This run uses the ASAP7 PDK with modified .lib files. The gates' delay, capacitance and power values were changed, so the results differ from those of the original ASAP7. The other PDK files (.lef, .gds, wire RC) are unchanged.

## src/rtl/tt_main.sv

```systemverilog
// Two-digit BCD up/down counter with programmable tick prescaler, parallel load
// and 7-segment display of the selected digit; wrap flag drives the decimal point.
module tt_main #(
  parameter int SHIFT = 20
) (
  input  logic       clk,
  input  logic       rst_n,
  input  logic       ena,
  input  logic [7:0] ui_in,
  output logic [7:0] uo_out,
  input  logic [7:0] uio_in,
  output logic [7:0] uio_out,
  output logic [7:0] uio_oe
);

  localparam int PW = 4 + SHIFT;

  logic [PW-1:0] presc_q, presc_d, limit;
  logic [3:0]    ones_q, ones_d, tens_q, tens_d;
  logic          wrap_q, wrap_d;
  logic          tick;

  logic       run, dir, load, sel;
  logic [3:0] rate;

  assign run  = ui_in[0];
  assign dir  = ui_in[1];
  assign load = ui_in[2];
  assign sel  = ui_in[3];
  assign rate = ui_in[7:4];

  function automatic logic [3:0] clamp_bcd(input logic [3:0] d);
    return (d > 4'd9) ? 4'd9 : d;
  endfunction

  function automatic logic [6:0] seg_decode(input logic [3:0] d);
    logic [6:0] s;
    case (d)
      4'd0:    s = 7'h3F;
      4'd1:    s = 7'h06;
      4'd2:    s = 7'h5B;
      4'd3:    s = 7'h4F;
      4'd4:    s = 7'h66;
      4'd5:    s = 7'h6D;
      4'd6:    s = 7'h7D;
      4'd7:    s = 7'h07;
      4'd8:    s = 7'h7F;
      4'd9:    s = 7'h6F;
      default: s = 7'h00;
    endcase
    return s;
  endfunction

  // Rate 15 overflows the PW-bit product to zero, so the -1 lands on all-ones as intended.
  always_comb begin
    limit = ((PW'(rate) + PW'(1)) << SHIFT) - PW'(1);
  end

  always_comb begin
    presc_d = presc_q;
    ones_d  = ones_q;
    tens_d  = tens_q;
    wrap_d  = wrap_q;
    tick    = 1'b0;
    if (load) begin
      ones_d  = clamp_bcd(uio_in[3:0]);
      tens_d  = clamp_bcd(uio_in[7:4]);
      presc_d = '0;
    end else if (run) begin
      // >= rather than == so a rate decrease below the current count still ticks.
      if (presc_q >= limit) begin
        presc_d = '0;
        tick    = 1'b1;
      end else begin
        presc_d = presc_q + PW'(1);
      end
      if (tick) begin
        if (!dir) begin
          if (ones_q == 4'd9) begin
            ones_d = 4'd0;
            if (tens_q == 4'd9) begin
              tens_d = 4'd0;
              wrap_d = ~wrap_q;
            end else begin
              tens_d = tens_q + 4'd1;
            end
          end else begin
            ones_d = ones_q + 4'd1;
          end
        end else begin
          if (ones_q == 4'd0) begin
            ones_d = 4'd9;
            if (tens_q == 4'd0) begin
              tens_d = 4'd9;
              wrap_d = ~wrap_q;
            end else begin
              tens_d = tens_q - 4'd1;
            end
          end else begin
            ones_d = ones_q - 4'd1;
          end
        end
      end
    end
  end

  // State register: the harness pin rst_n is an active-high reset here.
  always_ff @(posedge clk or posedge rst_n) begin
    if (rst_n) begin
      presc_q <= '0;
      ones_q  <= 4'd0;
      tens_q  <= 4'd0;
      wrap_q  <= 1'b0;
    end else if (ena) begin
      presc_q <= presc_d;
      ones_q  <= ones_d;
      tens_q  <= tens_d;
      wrap_q  <= wrap_d;
    end
  end

  assign uo_out  = {wrap_q, seg_decode(sel ? tens_q : ones_q)};
  assign uio_out = 8'h00;
  assign uio_oe  = 8'h00;

endmodule

```

## config.mk

```make
export PLATFORM = asap7
export DESIGN_NAME = tt_main
export DESIGN_NICKNAME = d
export VERILOG_FILES = /design/src/rtl/tt_main.sv
export SDC_FILE = /design/constraint.sdc
export NUM_CORES = 1
export LEC_CHECK = 0
export BUFFER_PORTS_ARGS = -buffer_cell BUFx2_ASAP7_75t_R
export CORE_AREA = 1 1 9.9 10.1
export CORNER = TC
export CTS_CLUSTER_DIAMETER = 40
export DETAILED_ROUTE_END_ITERATION = 16
export DIE_AREA = 0 0 10.9 11.1
export GPL_TIMING_DRIVEN = 0
export PLACE_DENSITY = 0.75
export SLEW_MARGIN = 10
export SYNTH_ARGS = -nofsm -noshare
export SYNTH_HDL_FRONTEND = slang
export SYNTH_SLANG_ARGS = --single-unit
export TC_NLDM_LIB_FILES = /design/modified/asap7sc7p5t_AO_RVT_TT_nldm_211120.lib /design/modified/asap7sc7p5t_INVBUF_RVT_TT_nldm_220122.lib /design/modified/asap7sc7p5t_OA_RVT_TT_nldm_211120.lib /design/modified/asap7sc7p5t_SIMPLE_RVT_TT_nldm_211120.lib /design/modified/asap7sc7p5t_SEQ_RVT_TT_nldm_220123.lib
```

## constraint.sdc

```tcl
# times in ps, capacitances in fF
create_clock -name clk -period 337 [get_ports clk]
set_input_delay 0 -clock clk [delete_from_list [all_inputs] [get_ports clk]]
set_output_delay 0 -clock clk [all_outputs]
set_load 2 [all_outputs]
```

## asap7_excerpts/config.mk

```make
# Some lines of asap7/config.mk
# The design's config.mk overrides what is set with ?=.
export DONT_USE_CELLS          = *x1p*_ASAP7* *xp*_ASAP7*
export DONT_USE_CELLS          += SDF* ICG*
export PLACE_DENSITY ?= 0.60
export MIN_ROUTING_LAYER       ?= M2
export MIN_CLK_ROUTING_LAYER   ?= M4
export MAX_ROUTING_LAYER       ?= M7
```

## asap7_excerpts/tech.lef

```lef
# Some lines of asap7/lef/asap7_tech_1x_201209.lef
LAYER M1
  TYPE ROUTING ;
  DIRECTION VERTICAL ;
  PITCH 0.036 ;
  WIDTH 0.018 ;
END M1
LAYER M2
  TYPE ROUTING ;
  DIRECTION HORIZONTAL ;
  WIDTH 0.018 ;
  PITCH 0.045 0.036 ;
END M2
LAYER M3
  TYPE ROUTING ;
  DIRECTION VERTICAL ;
  PITCH 0.036 ;
  WIDTH 0.018 ;
END M3
LAYER M4
  TYPE ROUTING ;
  DIRECTION HORIZONTAL ;
  PITCH 0.048 ;
  WIDTH 0.024 ;
END M4
LAYER M5
  TYPE ROUTING ;
  DIRECTION VERTICAL ;
  PITCH 0.048 ;
  WIDTH 0.024 ;
END M5
LAYER M6
  TYPE ROUTING ;
  DIRECTION HORIZONTAL ;
  PITCH 0.064 ;
  WIDTH 0.032 ;
END M6
LAYER M7
  TYPE ROUTING ;
  DIRECTION VERTICAL ;
  PITCH 0.064 ;
  WIDTH 0.032 ;
  TYPE ROUTING ;
  DIRECTION VERTICAL ;
END M7
# Some lines of asap7/lef/asap7sc7p5t_28_R_1x_220121a.lef
SITE asap7sc7p5t
  CLASS CORE ;
  SIZE 0.054 BY 0.270 ;
END asap7sc7p5t
```

## asap7_excerpts/setRC.tcl

```tcl
# Some lines of asap7/setRC.tcl
# kohm/um and fF/um, for estimates until the routed wires are extracted.
set_layer_rc -layer M2 -resistance 4.62311E-02 -capacitance 1.84542E-01
set_layer_rc -layer M3 -resistance 3.63251E-02 -capacitance 1.53955E-01
set_layer_rc -layer M4 -resistance 2.03083E-02 -capacitance 1.89434E-01
set_layer_rc -layer M5 -resistance 1.93005E-02 -capacitance 1.71593E-01
set_layer_rc -layer M6 -resistance 1.18619E-02 -capacitance 1.76146E-01
set_layer_rc -layer M7 -resistance 1.25311E-02 -capacitance 1.47030E-01
set_wire_rc -signal -resistance 3.23151E-02 -capacitance 1.73323E-01
set_wire_rc -clock -resistance 5.13971E-02 -capacitance 1.44549E-01
```

## asap7_excerpts/modified/cells.lib

```liberty
/* modified .lib (not the original values) */
/* Excerpt of the modified library that the flow read. It holds, for a selection of cell families,
   the type with the most total area after synthesis of run 1. Some cells of the worst setup path
   after synthesis of run 1 are included. Some of that path's arcs have their delay table, with only
   the index points near the path's slews and loads. Where several tables fit an arc's edges, the
   slowest sets its delay; tables that set no delay on this path are left out. The other tables are
   samples, cut to their first index points. All files have the units and conditions of the first.
   Everything else is left out. */
/* /design/modified/asap7sc7p5t_AO_RVT_TT_nldm_211120.lib (modified) */
library (asap7sc7p5t_AO_RVT_TT_nldm_211120) {
  delay_model : table_lookup;
  capacitive_load_unit (1,ff);
  leakage_power_unit : "1pW";
  time_unit : "1ps";
  voltage_unit : "1V";
  input_threshold_pct_fall : 50;
  input_threshold_pct_rise : 50;
  nom_voltage : 0.7;
  output_threshold_pct_fall : 50;
  output_threshold_pct_rise : 50;
  slew_lower_threshold_pct_fall : 10;
  slew_lower_threshold_pct_rise : 10;
  slew_upper_threshold_pct_fall : 90;
  slew_upper_threshold_pct_rise : 90;
  lu_table_template (delay_template_7x7_x1) {
    variable_1 : input_net_transition;
    variable_2 : total_output_net_capacitance;
  }
  cell (AO21x1_ASAP7_75t_R) {
    area : 0.08748;
    leakage_power () {
      value : 95.8531;
    }
    pin (Y) {
      direction : output;
      function : "(A1 * A2) + (B)";
      max_capacitance : 46.08;
      timing () {
        related_pin : "A1";
        timing_sense : positive_unate;
        timing_type : combinational;
        cell_rise (delay_template_7x7_x1) {
          index_1 ("5, 10");
          index_2 ("0.72, 1.44, 2.88");
          values ( \
            "20.6991, 24.7617, 32.1441", \
            "22.0744, 26.1352, 33.5107" \
          );
        }
      }
    }
    pin (A1) {
      direction : input;
      capacitance : 0.533784;
    }
    pin (A2) {
      direction : input;
      capacitance : 0.547219;
    }
    pin (B) {
      direction : input;
      capacitance : 0.547908;
    }
  }
}
/* /design/modified/asap7sc7p5t_INVBUF_RVT_TT_nldm_220122.lib (modified) */
library (asap7sc7p5t_INVBUF_RVT_TT_nldm_211120) {
  lu_table_template (delay_template_7x7_x1) {
    variable_1 : input_net_transition;
    variable_2 : total_output_net_capacitance;
  }
  cell (BUFx2_ASAP7_75t_R) {
    area : 0.0729;
    leakage_power () {
      value : 95.4982;
    }
    pin (Y) {
      direction : output;
      function : "A";
      max_capacitance : 92.16;
    }
    pin (A) {
      direction : input;
      capacitance : 0.566336;
    }
  }
  cell (BUFx3_ASAP7_75t_R) {
    area : 0.08748;
    pin (Y) {
      direction : output;
      function : "A";
      max_capacitance : 92.16;
      timing () {
        related_pin : "A";
        timing_sense : positive_unate;
        timing_type : combinational;
        cell_fall (delay_template_7x7_x1) {
          index_1 ("5, 10, 20");
          index_2 ("2.88, 5.76");
          values ( \
            "32.4507, 38.9157", \
            "35.3742, 41.8366", \
            "41.6866, 48.1132" \
          );
        }
      }
    }
    pin (A) {
      direction : input;
      capacitance : 0.667365;
    }
  }
  cell (INVx1_ASAP7_75t_R) {
    area : 0.04374;
    leakage_power () {
      value : 21.4867;
    }
    pin (Y) {
      direction : output;
      function : "!A";
      max_capacitance : 46.08;
      timing () {
        related_pin : "A";
        timing_sense : negative_unate;
        timing_type : combinational;
        cell_rise (delay_template_7x7_x1) {
          index_1 ("5, 10, 20");
          index_2 ("0.72, 1.44");
          values ( \
            "9.60094, 13.6793", \
            "12.0921, 16.1461", \
            "16.1145, 21.2234" \
          );
        }
      }
    }
    pin (A) {
      direction : input;
      capacitance : 0.669522;
    }
  }
}
/* /design/modified/asap7sc7p5t_OA_RVT_TT_nldm_211120.lib (modified) */
library (asap7sc7p5t_OA_RVT_TT_nldm_211120) {
  lu_table_template (delay_template_7x7_x1) {
    variable_1 : input_net_transition;
    variable_2 : total_output_net_capacitance;
  }
  cell (OA211x2_ASAP7_75t_R) {
    area : 0.11664;
    leakage_power () {
      value : 98.2365;
    }
    pin (Y) {
      direction : output;
      function : "(A1 * B * C) + (A2 * B * C)";
      max_capacitance : 92.16;
      timing () {
        related_pin : "A1";
        timing_sense : positive_unate;
        timing_type : combinational;
        cell_rise (delay_template_7x7_x1) {
          index_1 ("5, 10");
          index_2 ("1.44, 2.88, 5.76");
          values ( \
            "33.864, 39.2532, 48.2512", \
            "35.6777, 41.0738, 50.0611" \
          );
        }
      }
    }
    pin (A1) {
      direction : input;
      capacitance : 0.419759;
    }
    pin (A2) {
      direction : input;
      capacitance : 0.444541;
    }
    pin (B) {
      direction : input;
      capacitance : 0.338678;
    }
    pin (C) {
      direction : input;
      capacitance : 0.34783;
    }
  }
}
/* /design/modified/asap7sc7p5t_SIMPLE_RVT_TT_nldm_211120.lib (modified) */
library (asap7sc7p5t_SIMPLE_RVT_TT_nldm_211120) {
  lu_table_template (delay_template_7x7_x1) {
    variable_1 : input_net_transition;
    variable_2 : total_output_net_capacitance;
  }
  power_lut_template (power_template_7x7_x1) {
    variable_1 : input_transition_time;
    variable_2 : total_output_net_capacitance;
  }
  cell (AND2x2_ASAP7_75t_R) {
    area : 0.08748;
    pin (Y) {
      direction : output;
      function : "(A * B)";
      max_capacitance : 92.16;
      timing () {
        related_pin : "B";
        timing_sense : positive_unate;
        timing_type : combinational;
        cell_rise (delay_template_7x7_x1) {
          index_1 ("5, 10, 20");
          index_2 ("1.44, 2.88, 5.76");
          values ( \
            "24.622, 29.2096, 37.2016", \
            "26.7233, 31.3022, 39.2657", \
            "30.5944, 35.1395, 43.1267" \
          );
        }
      }
    }
    pin (A) {
      direction : input;
      capacitance : 0.512326;
    }
    pin (B) {
      direction : input;
      capacitance : 0.557901;
    }
  }
  cell (AND3x1_ASAP7_75t_R) {
    area : 0.08748;
    leakage_power () {
      value : 48.3648;
    }
    pin (Y) {
      direction : output;
      function : "(A * B * C)";
      max_capacitance : 46.08;
      internal_power () {
        related_pin : "C";
        rise_power (power_template_7x7_x1) {
          index_1 ("5, 10");
          index_2 ("0.72, 1.44, 2.88");
          values ( \
            "0.0701894, 0.0732511, 0.076542", \
            "0.0678812, 0.0708027, 0.0741133" \
          );
        }
      }
    }
    pin (A) {
      direction : input;
      capacitance : 0.62514;
    }
    pin (B) {
      direction : input;
      capacitance : 0.586196;
    }
    pin (C) {
      direction : input;
      capacitance : 0.585427;
    }
  }
  cell (MAJx2_ASAP7_75t_R) {
    area : 0.13122;
    leakage_power () {
      value : 131.749;
    }
    pin (Y) {
      direction : output;
      function : "(A * B) + (A * C) + (B * C)";
      max_capacitance : 92.16;
      timing () {
        related_pin : "A";
        timing_sense : positive_unate;
        timing_type : combinational;
        cell_rise (delay_template_7x7_x1) {
          index_1 ("5, 10, 20");
          index_2 ("1.44, 2.88, 5.76");
          values ( \
            "25.5136, 30.0409, 37.7279", \
            "27.2504, 31.7687, 39.4553", \
            "31.0587, 35.5593, 43.2451" \
          );
        }
      }
    }
    pin (A) {
      direction : input;
      capacitance : 0.60957;
    }
    pin (B) {
      direction : input;
      capacitance : 1.15026;
    }
    pin (C) {
      direction : input;
      capacitance : 0.97819;
    }
  }
  cell (NAND2x1_ASAP7_75t_R) {
    area : 0.08748;
    leakage_power () {
      value : 52.9166;
    }
    pin (Y) {
      direction : output;
      function : "(!A) + (!B)";
      max_capacitance : 46.08;
      timing () {
        related_pin : "A";
        timing_sense : negative_unate;
        timing_type : combinational;
        cell_rise (delay_template_7x7_x1) {
          index_1 ("5, 10");
          index_2 ("0.72, 1.44, 2.88");
          values ( \
            "12.9714, 16.6766, 23.9035", \
            "15.1156, 18.9425, 26.1453" \
          );
        }
      }
      internal_power () {
        related_pin : "B";
        rise_power (power_template_7x7_x1) {
          index_1 ("5, 10");
          index_2 ("0.72, 1.44");
          values ( \
            "0.16675, 0.173383", \
            "0.16019, 0.165387" \
          );
        }
      }
    }
    pin (A) {
      direction : input;
      capacitance : 1.17832;
    }
    pin (B) {
      direction : input;
      capacitance : 1.17849;
    }
  }
  cell (NOR2x1_ASAP7_75t_R) {
    area : 0.08748;
    leakage_power () {
      value : 41.852;
    }
    pin (Y) {
      direction : output;
      function : "(!A * !B)";
      max_capacitance : 46.08;
      timing () {
        related_pin : "A";
        timing_sense : negative_unate;
        timing_type : combinational;
        cell_rise (delay_template_7x7_x1) {
          index_1 ("5, 10, 20");
          index_2 ("0.72, 1.44, 2.88");
          values ( \
            "15.3836, 20.0341, 29.1955", \
            "17.8759, 22.563, 31.7721", \
            "21.8329, 27.0485, 36.307" \
          );
        }
      }
    }
    pin (A) {
      direction : input;
      capacitance : 0.981333;
    }
    pin (B) {
      direction : input;
      capacitance : 0.996836;
    }
  }
  cell (OR3x1_ASAP7_75t_R) {
    area : 0.08748;
    leakage_power () {
      value : 64.2112;
    }
    pin (Y) {
      direction : output;
      function : "(A) + (B) + (C)";
      max_capacitance : 46.08;
      timing () {
        related_pin : "C";
        timing_sense : positive_unate;
        timing_type : combinational;
        cell_fall (delay_template_7x7_x1) {
          index_1 ("40, 80, 160");
          index_2 ("0.72, 1.44");
          values ( \
            "35.8959, 39.6319", \
            "41.3349, 45.2297", \
            "49.3855, 53.5495" \
          );
        }
      }
    }
    pin (A) {
      direction : input;
      capacitance : 0.538273;
    }
    pin (B) {
      direction : input;
      capacitance : 0.503286;
    }
    pin (C) {
      direction : input;
      capacitance : 0.503547;
    }
  }
  cell (TIEHIx1_ASAP7_75t_R) {
    area : 0.04374;
    leakage_power () {
      value : 0.613783;
    }
    pin (H) {
      direction : output;
      function : "1";
    }
  }
  cell (XOR2x2_ASAP7_75t_R) {
    area : 0.16038;
    leakage_power () {
      value : 98.1109;
    }
    pin (Y) {
      direction : output;
      function : "(A * !B) + (!A * B)";
      max_capacitance : 92.16;
      timing () {
        related_pin : "B";
        timing_sense : negative_unate;
        timing_type : combinational;
        when : "A";
        cell_rise (delay_template_7x7_x1) {
          index_1 ("20, 40");
          index_2 ("1.44, 2.88");
          values ( \
            "61.1378, 67.2778", \
            "70.6574, 76.904" \
          );
        }
      }
    }
    pin (A) {
      direction : input;
      capacitance : 0.819545;
    }
    pin (B) {
      direction : input;
      capacitance : 0.865108;
    }
  }
}
/* /design/modified/asap7sc7p5t_SEQ_RVT_TT_nldm_220123.lib (modified) */
library (asap7sc7p5t_SEQ_RVT_TT_nldm_220123) {
  lu_table_template (delay_template_7x7) {
    variable_1 : input_net_transition;
    variable_2 : total_output_net_capacitance;
  }
  power_lut_template (passive_power_template_7x1) {
    variable_1 : input_transition_time;
  }
  cell (DFFASRHQNx1_ASAP7_75t_R) {
    area : 0.37908;
    leakage_power () {
      value : 219.302;
    }
    pin (QN) {
      direction : output;
      function : "IQN";
      max_capacitance : 46.08;
      timing () {
        related_pin : "CLK";
        timing_sense : non_unate;
        timing_type : rising_edge;
        cell_fall (delay_template_7x7) {
          index_1 ("5, 10, 20");
          index_2 ("1.44, 2.88, 5.76");
          values ( \
            "62.7836, 72.5934, 87.0969", \
            "64.6465, 74.461, 88.9645", \
            "68.2743, 78.0907, 92.5967" \
          );
        }
      }
    }
    pin (CLK) {
      direction : input;
      capacitance : 0.444383;
      internal_power () {
        when : "(!D * !RESETN * !SETN * !QN)";
        rise_power (passive_power_template_7x1) {
          index_1 ("5, 10, 20");
          values ( \
            "0.216281, 0.213927, 0.209975" \
          );
        }
      }
    }
    pin (D) {
      direction : input;
      capacitance : 0.539212;
    }
    pin (RESETN) {
      direction : input;
      capacitance : 0.710198;
    }
    pin (SETN) {
      direction : input;
      capacitance : 1.03627;
    }
    ff (IQN,IQNN) {
      clear : "!SETN";
      clocked_on : "CLK";
      next_state : "!D";
      preset : "!RESETN";
    }
  }
}
```

Results with the modified .lib:
# After elaboration in Yosys (flattened, before gate mapping)
# Memory sizes are Yosys's and may differ from the RTL's.
# Index checks and enable logic that the tools add are counted.
# word_totals
ff_bits	33
romBits	112
elab_cells	61
n_memories	1
# classes
add_sub_neg	7
order_cmp	3
eq_ne	5
n_mux	28
n_bitwise	2
reduce_logical	11
# memory_table
name	depth	width	read_ports	rd_clocked_by_memory_dff	write_ports	line	rtl
(name not given)	16	7	1	0	0	38	case (d)
# op_table
op	n
$mux W24	3
$mux W4	17
$add A24 B1 Y24 const B	1
$ge A24 B24 Y1	1
$sub A24 B1 Y24 const B	1
$add A4 B1 Y4 const B	3
$eq A4 B4 Y1 const B	2
$gt A4 B4 Y1 const B	2
$logic_not A4 Y1	2
$mux W1	8
$reduce_and A8 Y1	1
$reduce_bool A2 Y1	4
$sub A4 B1 Y4 const B	2
$reduce_and A5 Y1	1
$ne A2 B1 Y1 const B	2
$ne A3 B1 Y1 const B	1
$reduce_and A3 Y1	1
$reduce_bool A3 Y1	1
$not A1 Y1	2
$reduce_and A2 Y1	1

# Longest topological paths before layout
# Gate-level depths: netlist of run 1.
# logic_depth
ltp_word	9
mapped_depth	8
ltp_nobuf	5

# Worst setup path after synthesis of run 1
# Ideal clock, no wire load.
# synth_timing
path_kind	reg-to-reg
from	reg presc_q[0]
to	reg presc_q[18]
setup_time_ps	21.0
arrival_time_ps	352.6
path_slack_ps	-36.6
path_stages_with_launch	7
path_cell_list	DFFASRHQNx1 OR4x1 OR3x1 BUFx3 OR5x1 XOR2x2 AND2x2
# synth_between
elab_chain_len	4
elab_cells_between_ends	5
# synth_rtl
element	line	rtl
from (decl)	18	logic [PW-1:0] presc_q, presc_d, limit;
from (signal assigned)	115	presc_q <= presc_d;
$add A24 B1 Y24 or $ge A24 B24 Y1 (tied branches)	75, 71	
$mux W24 (*)	71	if (presc_q >= limit) begin
$mux W24 (*)	69	end else if (run) begin
$mux W24 (*)	65	if (load) begin
# Mark *: on every way between the ends. The rest lies on a longest branch, timed or not. The select of a mux whose other input is x is not followed.
# A chain may end at the register's enable or synchronous reset.

# Worst setup path in the final report of run 1
# layout_timing
from	reg tens_q[0]
to	out uo_out[3]
# layout_between
elab_chain_len	2
# layout_rtl
element	line	rtl
from (decl)	19	logic [3:0] ones_q, ones_d, tens_q, tens_d;
from (signal assigned)	117	tens_q <= tens_d;
$mux W4	122	assign uo_out = {wrap_q, seg_decode(sel ? tens_q : ones_q)};
$mem_v2 Z16 W7	-	
to (decl)	10	output logic [7:0] uo_out,
# No other way between the ends.

# The excerpt's cells in the synthesized netlist of run 1
# synth_cells_by_type
cell	n	area_um2
DFFASRHQNx1	33	12.510
NAND2x1	24	2.100
AND3x1	21	1.837
BUFx2	25	1.822
AO21x1	20	1.750
XOR2x2	9	1.443
OR3x1	16	1.400
OA211x2	11	1.283
AND2x2	14	1.225
BUFx3	13	1.137
INVx1	17	0.744
NOR2x1	8	0.700
MAJx2	1	0.131
TIEHIx1	1	0.044
types not in the excerpt (29)	97	12.291
total	310	40.416

# Slew, load and delay along the worst setup path after synthesis of run 1
# Ideal clock, no wire load.
# synth_path_start
path_kind	reg-to-reg
launch_clock_arrival_ps	0.0
# synth_arcs
cell	pins	edge_in_out	input_slew_ps	fanout	output_load_fF	cell_delay_ps
DFFASRHQNx1	CLK->QN	rise->fall	0.0	5	3.26	72.6
OR4x1	D->Y	fall->fall	43.8	5	4.53	62.2
OR3x1	C->Y	fall->fall	40.6	1	0.67	35.7
BUFx3	A->Y	fall->fall	12.8	9	5.07	42.1
OR5x1	E->Y	fall->fall	27.6	2	1.43	55.7
XOR2x2	B->Y	fall->rise	22.4	1	0.56	58.5
AND2x2	B->Y	rise->rise	14.8	1	0.54	25.7
# synth_capture
arrival_time_ps	352.6
t_required_ps	316.0
path_slack_ps	-36.6

Results with the modified .lib:
==> results of run 1 <==
==> placed cells by master (no fill, tap or decap), types with 2 or more instances in the layout <==
cell type,synthesis,routed
OR2x2_ASAP7_75t_R,11,11
OA211x2_ASAP7_75t_R,11,11
TIELOx1_ASAP7_75t_R,1,16
TIEHIx1_ASAP7_75t_R,1,33
OR3x1_ASAP7_75t_R,16,16
INVx2_ASAP7_75t_R,0,2
AND2x2_ASAP7_75t_R,14,5
NAND2x1_ASAP7_75t_R,24,23
BUFx6f_ASAP7_75t_R,2,20
AND2x4_ASAP7_75t_R,0,9
OR5x1_ASAP7_75t_R,5,5
AND4x1_ASAP7_75t_R,8,8
XNOR2x2_ASAP7_75t_R,3,3
BUFx3_ASAP7_75t_R,13,33
INVx1_ASAP7_75t_R,17,15
DFFASRHQNx1_ASAP7_75t_R,33,33
XOR2x2_ASAP7_75t_R,9,9
AO21x2_ASAP7_75t_R,1,6
OR4x1_ASAP7_75t_R,11,11
OA21x2_ASAP7_75t_R,9,9
AO21x1_ASAP7_75t_R,20,16
AO32x1_ASAP7_75t_R,3,3
OA31x2_ASAP7_75t_R,2,2
AOI22x1_ASAP7_75t_R,5,5
XOR2x1_ASAP7_75t_R,4,4
OAI21x1_ASAP7_75t_R,11,11
NOR2x1_ASAP7_75t_R,8,7
AOI21x1_ASAP7_75t_R,5,5
XNOR2x1_ASAP7_75t_R,3,3
AND3x1_ASAP7_75t_R,21,20
BUFx2_ASAP7_75t_R,25,62
==> report_power, final <==
group          total (mW)  internal [mW]  switching [mW]
Clock              0.0548         0.0194          0.0354
Sequential         0.0769         0.0682         0.00870
Combinational       0.185         0.0929          0.0923
==> area by class of cell <==
type                       count  area (um2)
fill                         417        25.9
multi-input combinational    219        24.9
sequential                    33        12.5
timing repair buffer          81        7.73
buffer                        29        2.36
tie                           49        2.14
tap                           66        1.92
inverter                      17       0.773
clock buffer                   7       0.612
==> path summary, 6_finish.rpt <==
kind / slack (ps) / cells after the start / to
setup / recovery: -62 / 6 / uo_out[3]
hold / removal: 2 / 5 / tens_q[3]
setup reg to reg: -60 / 6 / ones_q[3]
hold reg to reg: 82 / 2 / wrap_q
max in group asynchronous: 259 / 5 / presc_q[21]
min in group asynchronous: 17 / 5 / tens_q[0]
==> sequential cells by signal, indices dropped and copies added, names as in the netlist <==
register / cells
tens_q: 4
wrap_q: 1
ones_q: 4
presc_q: 24
==> routing by layer <==
layer  wire length (um)  GRT usage
M4                   47     0.0154
M5                   23     0.0195
M6                    0          0
M2                  300      0.173
M7                    0          0
M3                  458      0.197
==> timing repair <==
item                                    4_1_cts  5_1_grt
endpoints found under the hold margin        22        2
setup buffers                                27        8
pin swaps                                    21       19
gates cloned                                  3        0
hold buffers                                 18        1
gates resized for setup                      34       10
endpoints found under the setup margin       37       40
==> cells by family after synthesis <==
family,Yosys count,synth area share
AO/OA/AOI/OAI,74,0.215
XOR/XNOR,19,0.0779
adder cells (fa/ha/maj),1,0.00325
buffers and inverters,57,0.0988
flip-flops,33,0.310
other,2,0.00216
AND/OR/NAND/NOR,124,0.293
==> worst min-delay path, delay by kind of cell <==
kind	cells	cell delay, ps
AOI/OAI and AO/OA	2	45
buffers and inverters	3	76
==> impl_metrics.yaml, run 1 <==
layout:
  layout.nets: 454
  postLayoutCoreUtil: 0.671
  stdcell_count: 501
  post_route_cells_drive_above_1_share: 0.455
  postLayoutCellArea_um2: 53.0
  num_antenna_cells: 0
  area_growth_syn_to_layout_pct: 31.1
worst_setup_path:
  timing.critical_path.from_type: "flop"
  critical_path.n_buffers_inverters: 2
  critPathLaunch: "tens_q[0]"
  critPathKind: "reg -> out"
  gate_family_responsible_for_the_most_delay_along_the_worst_path: "flip-flops"
  cp.required_ps: 337
  crit_arrival_ps: 399
  cp_cell_sequence: "AND2x2 -> AO21x2 -> BUFx6f -> XOR2x2 -> OA21x2 -> BUFx6f"
  cp_common_cell: "BUFx6f_ASAP7_75t_R"
  maximum_single_stage_delay_on_the_critical_path_ps: 76
  timing.rr.start: "presc_q[23]"
  largest_fanout_of_any_net_on_the_critical_path: 4
  critical-path-slowest-cell: "DFFASRHQNx1_ASAP7_75t_R"
  critical_path_endpoint_category: "primary output"
routing:
  routed_wirelength_um: 831
  drt_iter0_drc: 71
  routed_via_density: 6.44
  drt-pass1-iter-count: 4
  avgRoutedWirePerCell_um: 1.66
  dr_total_vias: 3224
  drcViolationCount: 0
  final_antenna_net_count: 0
cts:
  clock_tree.root_cell: "BUFx2_ASAP7_75t_R"
  ctsLongestPathBuffers: 2
  clk_transition_reported_paths_ps: 53
  clock_tree_from_tritoncts: "built"
  clock_tree.htree_level_count: 2
  clock_latency_late_sink_ps: 94
  cts-buffers-inserted: 5
  clkSinkCount: 33
place:
  place.gp.congestion: 0.547
  placement.setup.worst_slack_ps: -60.8
  placedInstanceArea_um2: 47.1
  dp_cells: 448
  portbufs: 24
  detailedPlacementHpwl_um: 589
job:
  maxCapViolCount: 0
outcome:
  violations: "setup timing"
  run_status: "finished with violations"
pwr:
  totalPowerFinal_mw: 0.317
  vdd_ir_drop_max_mv: 2.02
  power.static_leakage_nw: 29.1
  power_density_mw_per_mm2: 5980
sta:
  finalClockSkew_ps: 9.80
  finalSetupViolCount: 39
  final_max_slew_viol_count: 0
  final_min_period_over_clock_period: 1.19
  whs_ps: 2.46
  max_slew_margin: 0.637
  timing.setup.tns_ps: -1859
  finalHoldViolations: 0
  rsz0062_at_grt: "true"
  fin_crit_ps: 399
  pin_slew_with_the_least_headroom_to_its_limit_ps: 116
  max_clock_freq_mhz: 2500
  final_critical_path_setup_slack_ps: -62.5
synthesis:
  postSynth.asyncResetShare: 1.00
  synth_flop_cell: "DFFASRHQNx1_ASAP7_75t_R"
  synthesis_warnings: 1
  syn_area_per_cell_um2: 0.130
  netlist.top_cell.by_area: "DFFASRHQNx1_ASAP7_75t_R"
  seq_area_frac_synth: 0.310
  netlist_top_cells_area: "DFFASRHQNx1_ASAP7_75t_R (31%), NAND2x1_ASAP7_75t_R (5.2%), AND3x1_ASAP7_75t_R (4.5%)"
  post_synth_instance_area_um2: 40.4
  synth_top_area_frac: 0.310
  synth_seq_cells: 33
  postSynthCellCount: 310
  netlist_top_cells_count: "DFFASRHQNx1_ASAP7_75t_R (33), BUFx2_ASAP7_75t_R (25), NAND2x1_ASAP7_75t_R (24)"
  most_instantiated_library_cell_after_synthesis: "DFFASRHQNx1_ASAP7_75t_R"
  synth_cell_type_count: 43
die:
  die_x_um: 10.9
  core.rowCount: 33
  top_level_ports: 43
  design.core.area_um2: 78.9
  vertical_die_dimension_um: 11.1
  die_area_um2: 121
  floorplan.initialDensity: 0.512
grt:
  first_global_vias: 3078
  largest_net_degree_at_the_start_of_global_routing: 18
  grt_use_total: 0.0843
  gr-total-overflow: 0
  grt_first_pass_wirelength_um: 1370
min_path:
  min_from: "uio_in[7]"
  min-delay-path-class: "in -> reg"
Note: power is estimated with default switching activity, not from simulation.
==> run 2: changes to the inputs <==
--- a/config.mk
+++ b/config.mk
@@ -6,12 +6,13 @@
 export NUM_CORES = 1
 export LEC_CHECK = 0
 export BUFFER_PORTS_ARGS = -buffer_cell BUFx2_ASAP7_75t_R
-export CORE_AREA = 1 1 9.9 10.1
+export CELL_PAD_IN_SITES_DETAIL_PLACEMENT = 0
+export CELL_PAD_IN_SITES_GLOBAL_PLACEMENT = 1
+export CORE_AREA = 1 1 11 11.2
 export CORNER = TC
 export CTS_CLUSTER_DIAMETER = 40
 export DETAILED_ROUTE_END_ITERATION = 16
-export DIE_AREA = 0 0 10.9 11.1
-export GPL_TIMING_DRIVEN = 0
+export DIE_AREA = 0 0 12 12.2
 export PLACE_DENSITY = 0.75
 export SLEW_MARGIN = 10
 export SYNTH_ARGS = -nofsm -noshare
Results with the modified .lib:
==> impl_metrics.yaml, run 2 (synthesis gave the netlist of run 1 again) <==
pwr:
  power_frac_seq: 0.226
  power_density_mw_per_mm2: 6260
  vdd_ir_drop_max_mv: 2.50
  cellInternalPower_mw: 0.193
  power.static_leakage_nw: 30.0
  power.combinational.fraction: 0.551
  power.net_switching_mw: 0.144
  totalPowerFinal_mw: 0.337
  share_clk_of_total_power: 0.223
  power_switching_share: 0.427
sta:
  finalHoldViolations: 0
  max_slew_margin: 0.350
  finalClockSkew_ps: 10.8
  final_critical_path_setup_slack_ps: -65.2
  rsz0062_at_grt: "true"
  final_max_slew_viol_count: 0
  max_clock_freq_mhz: 2490
  finalSetupViolCount: 34
  pin_slew_with_the_least_headroom_to_its_limit_ps: 208
  final_min_period_over_clock_period: 1.19
  fin_crit_ps: 402
layout:
  largest_register_ff_count: 24
  post_route_cells_drive_above_1_share: 0.469
  layout.area.seq_um2: 12.5
  postLayoutCellArea_um2: 53.8
  multi_input_area_um2: 25.0
  registers.top_by_ff_count: "presc_q"
  num_antenna_cells: 0
  most_common_cell_after_layout_fill_and_taps_aside: "BUFx3_ASAP7_75t_R"
  most-common-layout-cells: "BUFx3_ASAP7_75t_R (66), BUFx2_ASAP7_75t_R (44), DFFASRHQNx1_ASAP7_75t_R (33), TIEHIx1_ASAP7_75t_R (33), NAND2x1_ASAP7_75t_R (22)"
  postLayoutCoreUtil: 0.542
  layout.nets: 464
  biggestRegsByFlops: "presc_q x24, ones_q x4, tens_q x4"
  area_growth_syn_to_layout_pct: 33.1
  n_fill_cell: 567
cts:
  clkSinkCount: 33
  clock_tree.htree_level_count: 2
  cts-buffers-inserted: 5
  clock_tree_from_tritoncts: "built"
  clock_latency_late_sink_ps: 97
  ctsLongestPathBuffers: 2
  clock_tree.root_cell: "BUFx2_ASAP7_75t_R"
  clk_transition_reported_paths_ps: 61
worst_setup_path:
  critPathKind: "reg -> out"
  critical_path.n_buffers_inverters: 1
  gate_family_responsible_for_the_most_delay_along_the_worst_path: "compound AO/OA/AOI/OAI gates"
  crit_arrival_ps: 402
  maximum_single_stage_delay_on_the_critical_path_ps: 83
  critical-path-slowest-cell: "DFFASRHQNx1_ASAP7_75t_R"
  cp.required_ps: 337
  critical_path_endpoint_category: "primary output"
  cp_cell_sequence: "AND2x4 -> AO21x2 -> OR2x2 -> AO21x1 -> OA211x2 -> BUFx6f"
  largest_fanout_of_any_net_on_the_critical_path: 8
  timing.critical_path.from_type: "flop"
die:
  floorplan.initialDensity: 0.407
  top_level_ports: 43
  die_x_um: 12
  die_area_um2: 146
  design.core.area_um2: 99.3
  vertical_die_dimension_um: 12.2
  core.rowCount: 37
routing:
  routed_via_density: 6.52
  dr_total_vias: 3391
  drt-pass1-iter-count: 4
  post_route_m2_wirelength_um: 320
  routed_wirelength_um: 892
  detailroute.wirelength.m3_um: 468
  avgRoutedWirePerCell_um: 1.72
  drcViolationCount: 0
  drt_iter0_drc: 66
  detailroute.wirelength.m4_um: 71
  highest-signal-layer: "M5"
  final_antenna_net_count: 0
grt:
  gr-total-overflow: 0
  largest_net_degree_at_the_start_of_global_routing: 34
  grt_use_total: 0.0751
  grt_first_pass_wirelength_um: 1470
  first_global_vias: 3199
outcome:
  violations: "setup timing"
  run_status: "finished with violations"
place:
  detailedPlacementHpwl_um: 616
  portbufs: 26
  placedInstanceArea_um2: 47.7
  place.gp.congestion: 0.546
job:
  maxCapViolCount: 0
min_path:
  min-delay-path-class: "in -> reg"
==> run 2: cell count changes in the layout (fill, tap and decap cells not counted), moves of 3 or more <==
cell                delta
AND2x2_ASAP7_75t_R     +3
BUFx2_ASAP7_75t_R     -18
BUFx6f_ASAP7_75t_R     -9
BUFx3_ASAP7_75t_R     +33
AND2x4_ASAP7_75t_R     -3
==> run 2: final cells by class <==
cell class / instances / area share
clock buffer: 7 / 0.0160
clock inverter: 1 / 0.00136
inverter: 17 / 0.0144
multi-input combinational: 223 / 0.466
sequential: 33 / 0.233
tap: 74 / 0.0401
tie: 49 / 0.0398
timing repair buffer: 116 / 0.190
==> run 2: what timing repair did <==
item,4_1_cts,5_1_grt
hold buffers,20,0
resized for setup,34,1
endpoints found under the hold margin,43,0
setup buffers,23,0
cloned,6,0
setup endpoints to repair,40,40
pin swaps,40,12
==> run 2: worst paths after layout <==
kind,start,end,slack (ps),depth (start not counted)
hold reg to reg,wrap_q,wrap_q,82,2
setup reg to reg,presc_q[22],tens_q[3],-45,6
setup / recovery,tens_q[1],uo_out[6],-65,6
hold / removal,ui_in[0],presc_q[1],10,4
min in group asynchronous,rst_n,presc_q[4],15,4
max in group asynchronous,rst_n,presc_q[7],265,4
==> run 2: stage by stage <==
stage / cells / worst slack (ps) / TNS [ps] / hold slack [ps]
after floorplan: 357 / -30.5 / -540 / 34.5
after global placement: 463 / -36.8 / -522 / 65.9
after detailed placement: 463 / -42.9 / -712 / 66.5
after CTS: 520 / -65.9 / -1110 / 7.16
after global routing: 520 / -79.4 / -1452 / 5.34
final: 520 / -65.2 / -1023 / 10.1
==> run 2: metal layers <==
| metal | up-vias | GRT usage |
|---|---|---|
| M7 | - | 0 |
| M6 | 0 | 0 |
| M5 | 0 | 0.0222 |
| M4 | 32 | 0.0147 |
| M3 | 205 | 0.161 |
| M2 | 1856 | 0.166 |
| M1 | 1298 | - |
==> run 2: power groups by stage <==
stage / Clock [mW] / Combinational (mW) / Sequential (mW)
final: 0.0751 / 0.186 / 0.0760
after global placement: 0 / 0.151 / 0.0858
after detailed placement: 0 / 0.152 / 0.0861
after global routing: 0.0795 / 0.194 / 0.0769
after CTS: 0.0764 / 0.185 / 0.0762
after floorplan: 0 / 0.145 / 0.0769
==> run 2: worst min-delay path: cells and delay by family <==
| family | cells | cell delay, ps |
|---|---|---|
| AND/OR/NAND/NOR | 2 | 67 |
| AO/OA/AOI/OAI | 1 | 37 |
| buffers and inverters | 1 | 28 |
==> run 3: changes to the inputs <==
--- a/config.mk
+++ b/config.mk
@@ -8,12 +8,12 @@
 export BUFFER_PORTS_ARGS = -buffer_cell BUFx2_ASAP7_75t_R
 export CELL_PAD_IN_SITES_DETAIL_PLACEMENT = 0
 export CELL_PAD_IN_SITES_GLOBAL_PLACEMENT = 1
-export CORE_AREA = 1 1 11 11.2
+export CORE_AREA = 1 1 10.5 10.7
 export CORNER = TC
 export CTS_CLUSTER_DIAMETER = 40
 export DETAILED_ROUTE_END_ITERATION = 16
-export DIE_AREA = 0 0 12 12.2
-export PLACE_DENSITY = 0.75
+export DIE_AREA = 0 0 11.5 11.7
+export PLACE_DENSITY = 0.79
 export SLEW_MARGIN = 10
 export SYNTH_ARGS = -nofsm -noshare
 export SYNTH_HDL_FRONTEND = slang
==> constraint.sdc (replaced) <==
# times in ps, capacitances in fF
create_clock -name clk -period 390 [get_ports clk]
set_input_delay 0 -clock clk [delete_from_list [all_inputs] [get_ports clk]]
set_output_delay 0 -clock clk [all_outputs]
set_load 2 [all_outputs]
Results with the modified .lib:
==> impl_metrics.yaml, run 3 (synthesis gave the netlist of run 1 again) <==
place:
  portbufs: 26
  detailedPlacementHpwl_um: 583
  placedInstanceArea_um2: 45.0
  dp_cells: 432
  placement.setup.worst_slack_ps: 7.56
  place.gp.congestion: 0.551
pwr:
  totalPowerFinal_mw: 0.279
  power.static_leakage_nw: 23.6
  cellInternalPower_mw: 0.160
  power_frac_seq: 0.236
  power.combinational.fraction: 0.542
  share_clk_of_total_power: 0.221
  vdd_ir_drop_max_mv: 1.98
  power.net_switching_mw: 0.119
  power_density_mw_per_mm2: 5680
  power_switching_share: 0.427
worst_setup_path:
  regToRegEndpoint: "tens_q[3]"
  timing.critical_path.from_type: "flop"
  timing.rr.start: "presc_q[22]"
  timing.critical_path.to: "uo_out[5]"
  crit_arrival_ps: 393
  critPathLaunch: "tens_q[0]"
  timing.reg2reg.setup_slack_ps: 13
  critical_path_endpoint_category: "primary output"
  largest_fanout_of_any_net_on_the_critical_path: 5
  critPathKind: "reg -> out"
  r2r.worst_path.cells: 6
  cp.required_ps: 390
cts:
  clock_latency_late_sink_ps: 94
  clock_tree_from_tritoncts: "built"
  ctsLongestPathBuffers: 2
  clock_tree.root_cell: "BUFx2_ASAP7_75t_R"
  clkSinkCount: 33
  cts-buffers-inserted: 5
  clock_tree.htree_level_count: 2
  clk_transition_reported_paths_ps: 55
layout:
  postLayoutCellArea_um2: 49.1
  largest_register_ff_count: 24
  most-common-layout-cells: "BUFx2_ASAP7_75t_R (48), DFFASRHQNx1_ASAP7_75t_R (33), TIEHIx1_ASAP7_75t_R (33)"
  postLayoutCoreUtil: 0.550
  most_common_cell_after_layout_fill_and_taps_aside: "BUFx2_ASAP7_75t_R"
  layout.nets: 424
  area_growth_syn_to_layout_pct: 21.6
  num_antenna_cells: 0
  post_route_cells_drive_above_1_share: 0.402
  biggestRegsByFlops: "presc_q x24, ones_q x4, tens_q x4"
  stdcell_count: 475
  registers.top_by_ff_count: "presc_q"
sta:
  timing.setup.tns_ps: -4.30
  final_min_period_over_clock_period: 1.01
  final_critical_path_setup_slack_ps: -3.07
  rsz0062_at_grt: "true"
  fin_crit_ps: 393
  finalHoldViolations: 0
  whs_ps: 8.95
  max_clock_freq_mhz: 2540
  pin_slew_with_the_least_headroom_to_its_limit_ps: 201
  final_max_slew_viol_count: 0
  max_slew_margin: 0.372
  finalClockSkew_ps: 7.21
  finalSetupViolCount: 2
routing:
  final_antenna_net_count: 0
  routed_via_density: 6.66
  routed_wirelength_um: 839
  drcViolationCount: 0
  avgRoutedWirePerCell_um: 1.77
  dr_total_vias: 3162
  drt_iter0_drc: 57
  drt-pass1-iter-count: 4
grt:
  grt_use_total: 0.0765
  grt_first_pass_wirelength_um: 1370
  first_global_vias: 3016
  gr-total-overflow: 0
  largest_net_degree_at_the_start_of_global_routing: 34
outcome:
  violations: "setup timing"
  run_status: "finished with violations"
die:
  design.core.area_um2: 89.3
  vertical_die_dimension_um: 11.7
  top_level_ports: 43
  core.rowCount: 35
  die_x_um: 11.5
  floorplan.initialDensity: 0.453
  die_area_um2: 135
min_path:
  min-delay-path-class: "in -> reg"
job:
  maxCapViolCount: 0
run 3: cell types whose count changed in the layout (fill, tap and decap cells not counted), sizes merged:
cell	change
AO21	-2
OR3	-1
BUF	-37
INV	-1
run 3: how the worst min path moves through the flow:
stage,from,to,slack [ps],cells past startpoint
5_1_grt,uio_in[7],tens_q[3],6,5
6_report,uio_in[7],tens_q[3],9,5
4_1_cts,uio_in[7],tens_q[3],4,5
2_1_floorplan,uio_in[6],tens_q[2],34,3
3_3_place_gp,rst_n,wrap_q,65,2
3_5_place_dp,rst_n,wrap_q,66,2
run 3: what timing repair did:
action,in CTS,in global routing
resized for setup,9,7
endpoints found under the setup margin,8,13
gates cloned,2,0
hold buffers,22,0
setup buffers,10,2
pin swaps,3,4
endpoints found under the hold margin,42,0
run 3: per-layer routing:
| metal | global-route usage | routed length (um) |
|---|---|---|
| M2 | 0.163 | 301 |
| M3 | 0.173 | 450 |
| M4 | 0.0141 | 58 |
| M5 | 0.0189 | 29 |
| M6 | 0 | 0 |
| M7 | 0 | 0 |
run 3: power by group through the flow:
stage | Clock [mW] | Combinational [mW] | Sequential, mW
floorplan | 0 | 0.121 | 0.0660
global placement | 0 | 0.122 | 0.0764
detailed placement | 0 | 0.123 | 0.0764
CTS | 0.0627 | 0.148 | 0.0661
global route | 0.0658 | 0.158 | 0.0669
finish | 0.0618 | 0.151 | 0.0660
run 3: layout make-up:
cell class | instances | area, um2
Multi-Input combinational cell | 220 | 24.1
Inverter | 17 | 0.773
Clock buffer | 7 | 0.860
Fill cell | 500 | 40.2
Timing Repair Buffer | 79 | 6.69
Tap cell | 70 | 2.04
Sequential cell | 33 | 12.5
Tie cell | 49 | 2.14
run 3: worst max-delay path: stages, from the launching register on:
cell                     delay, ps
DFFASRHQNx1_ASAP7_75t_R         80
AND2x2_ASAP7_75t_R              34
AO21x2_ASAP7_75t_R              41
OR2x2_ASAP7_75t_R               32
AO21x1_ASAP7_75t_R              26
OA211x2_ASAP7_75t_R             50
BUFx6f_ASAP7_75t_R              35
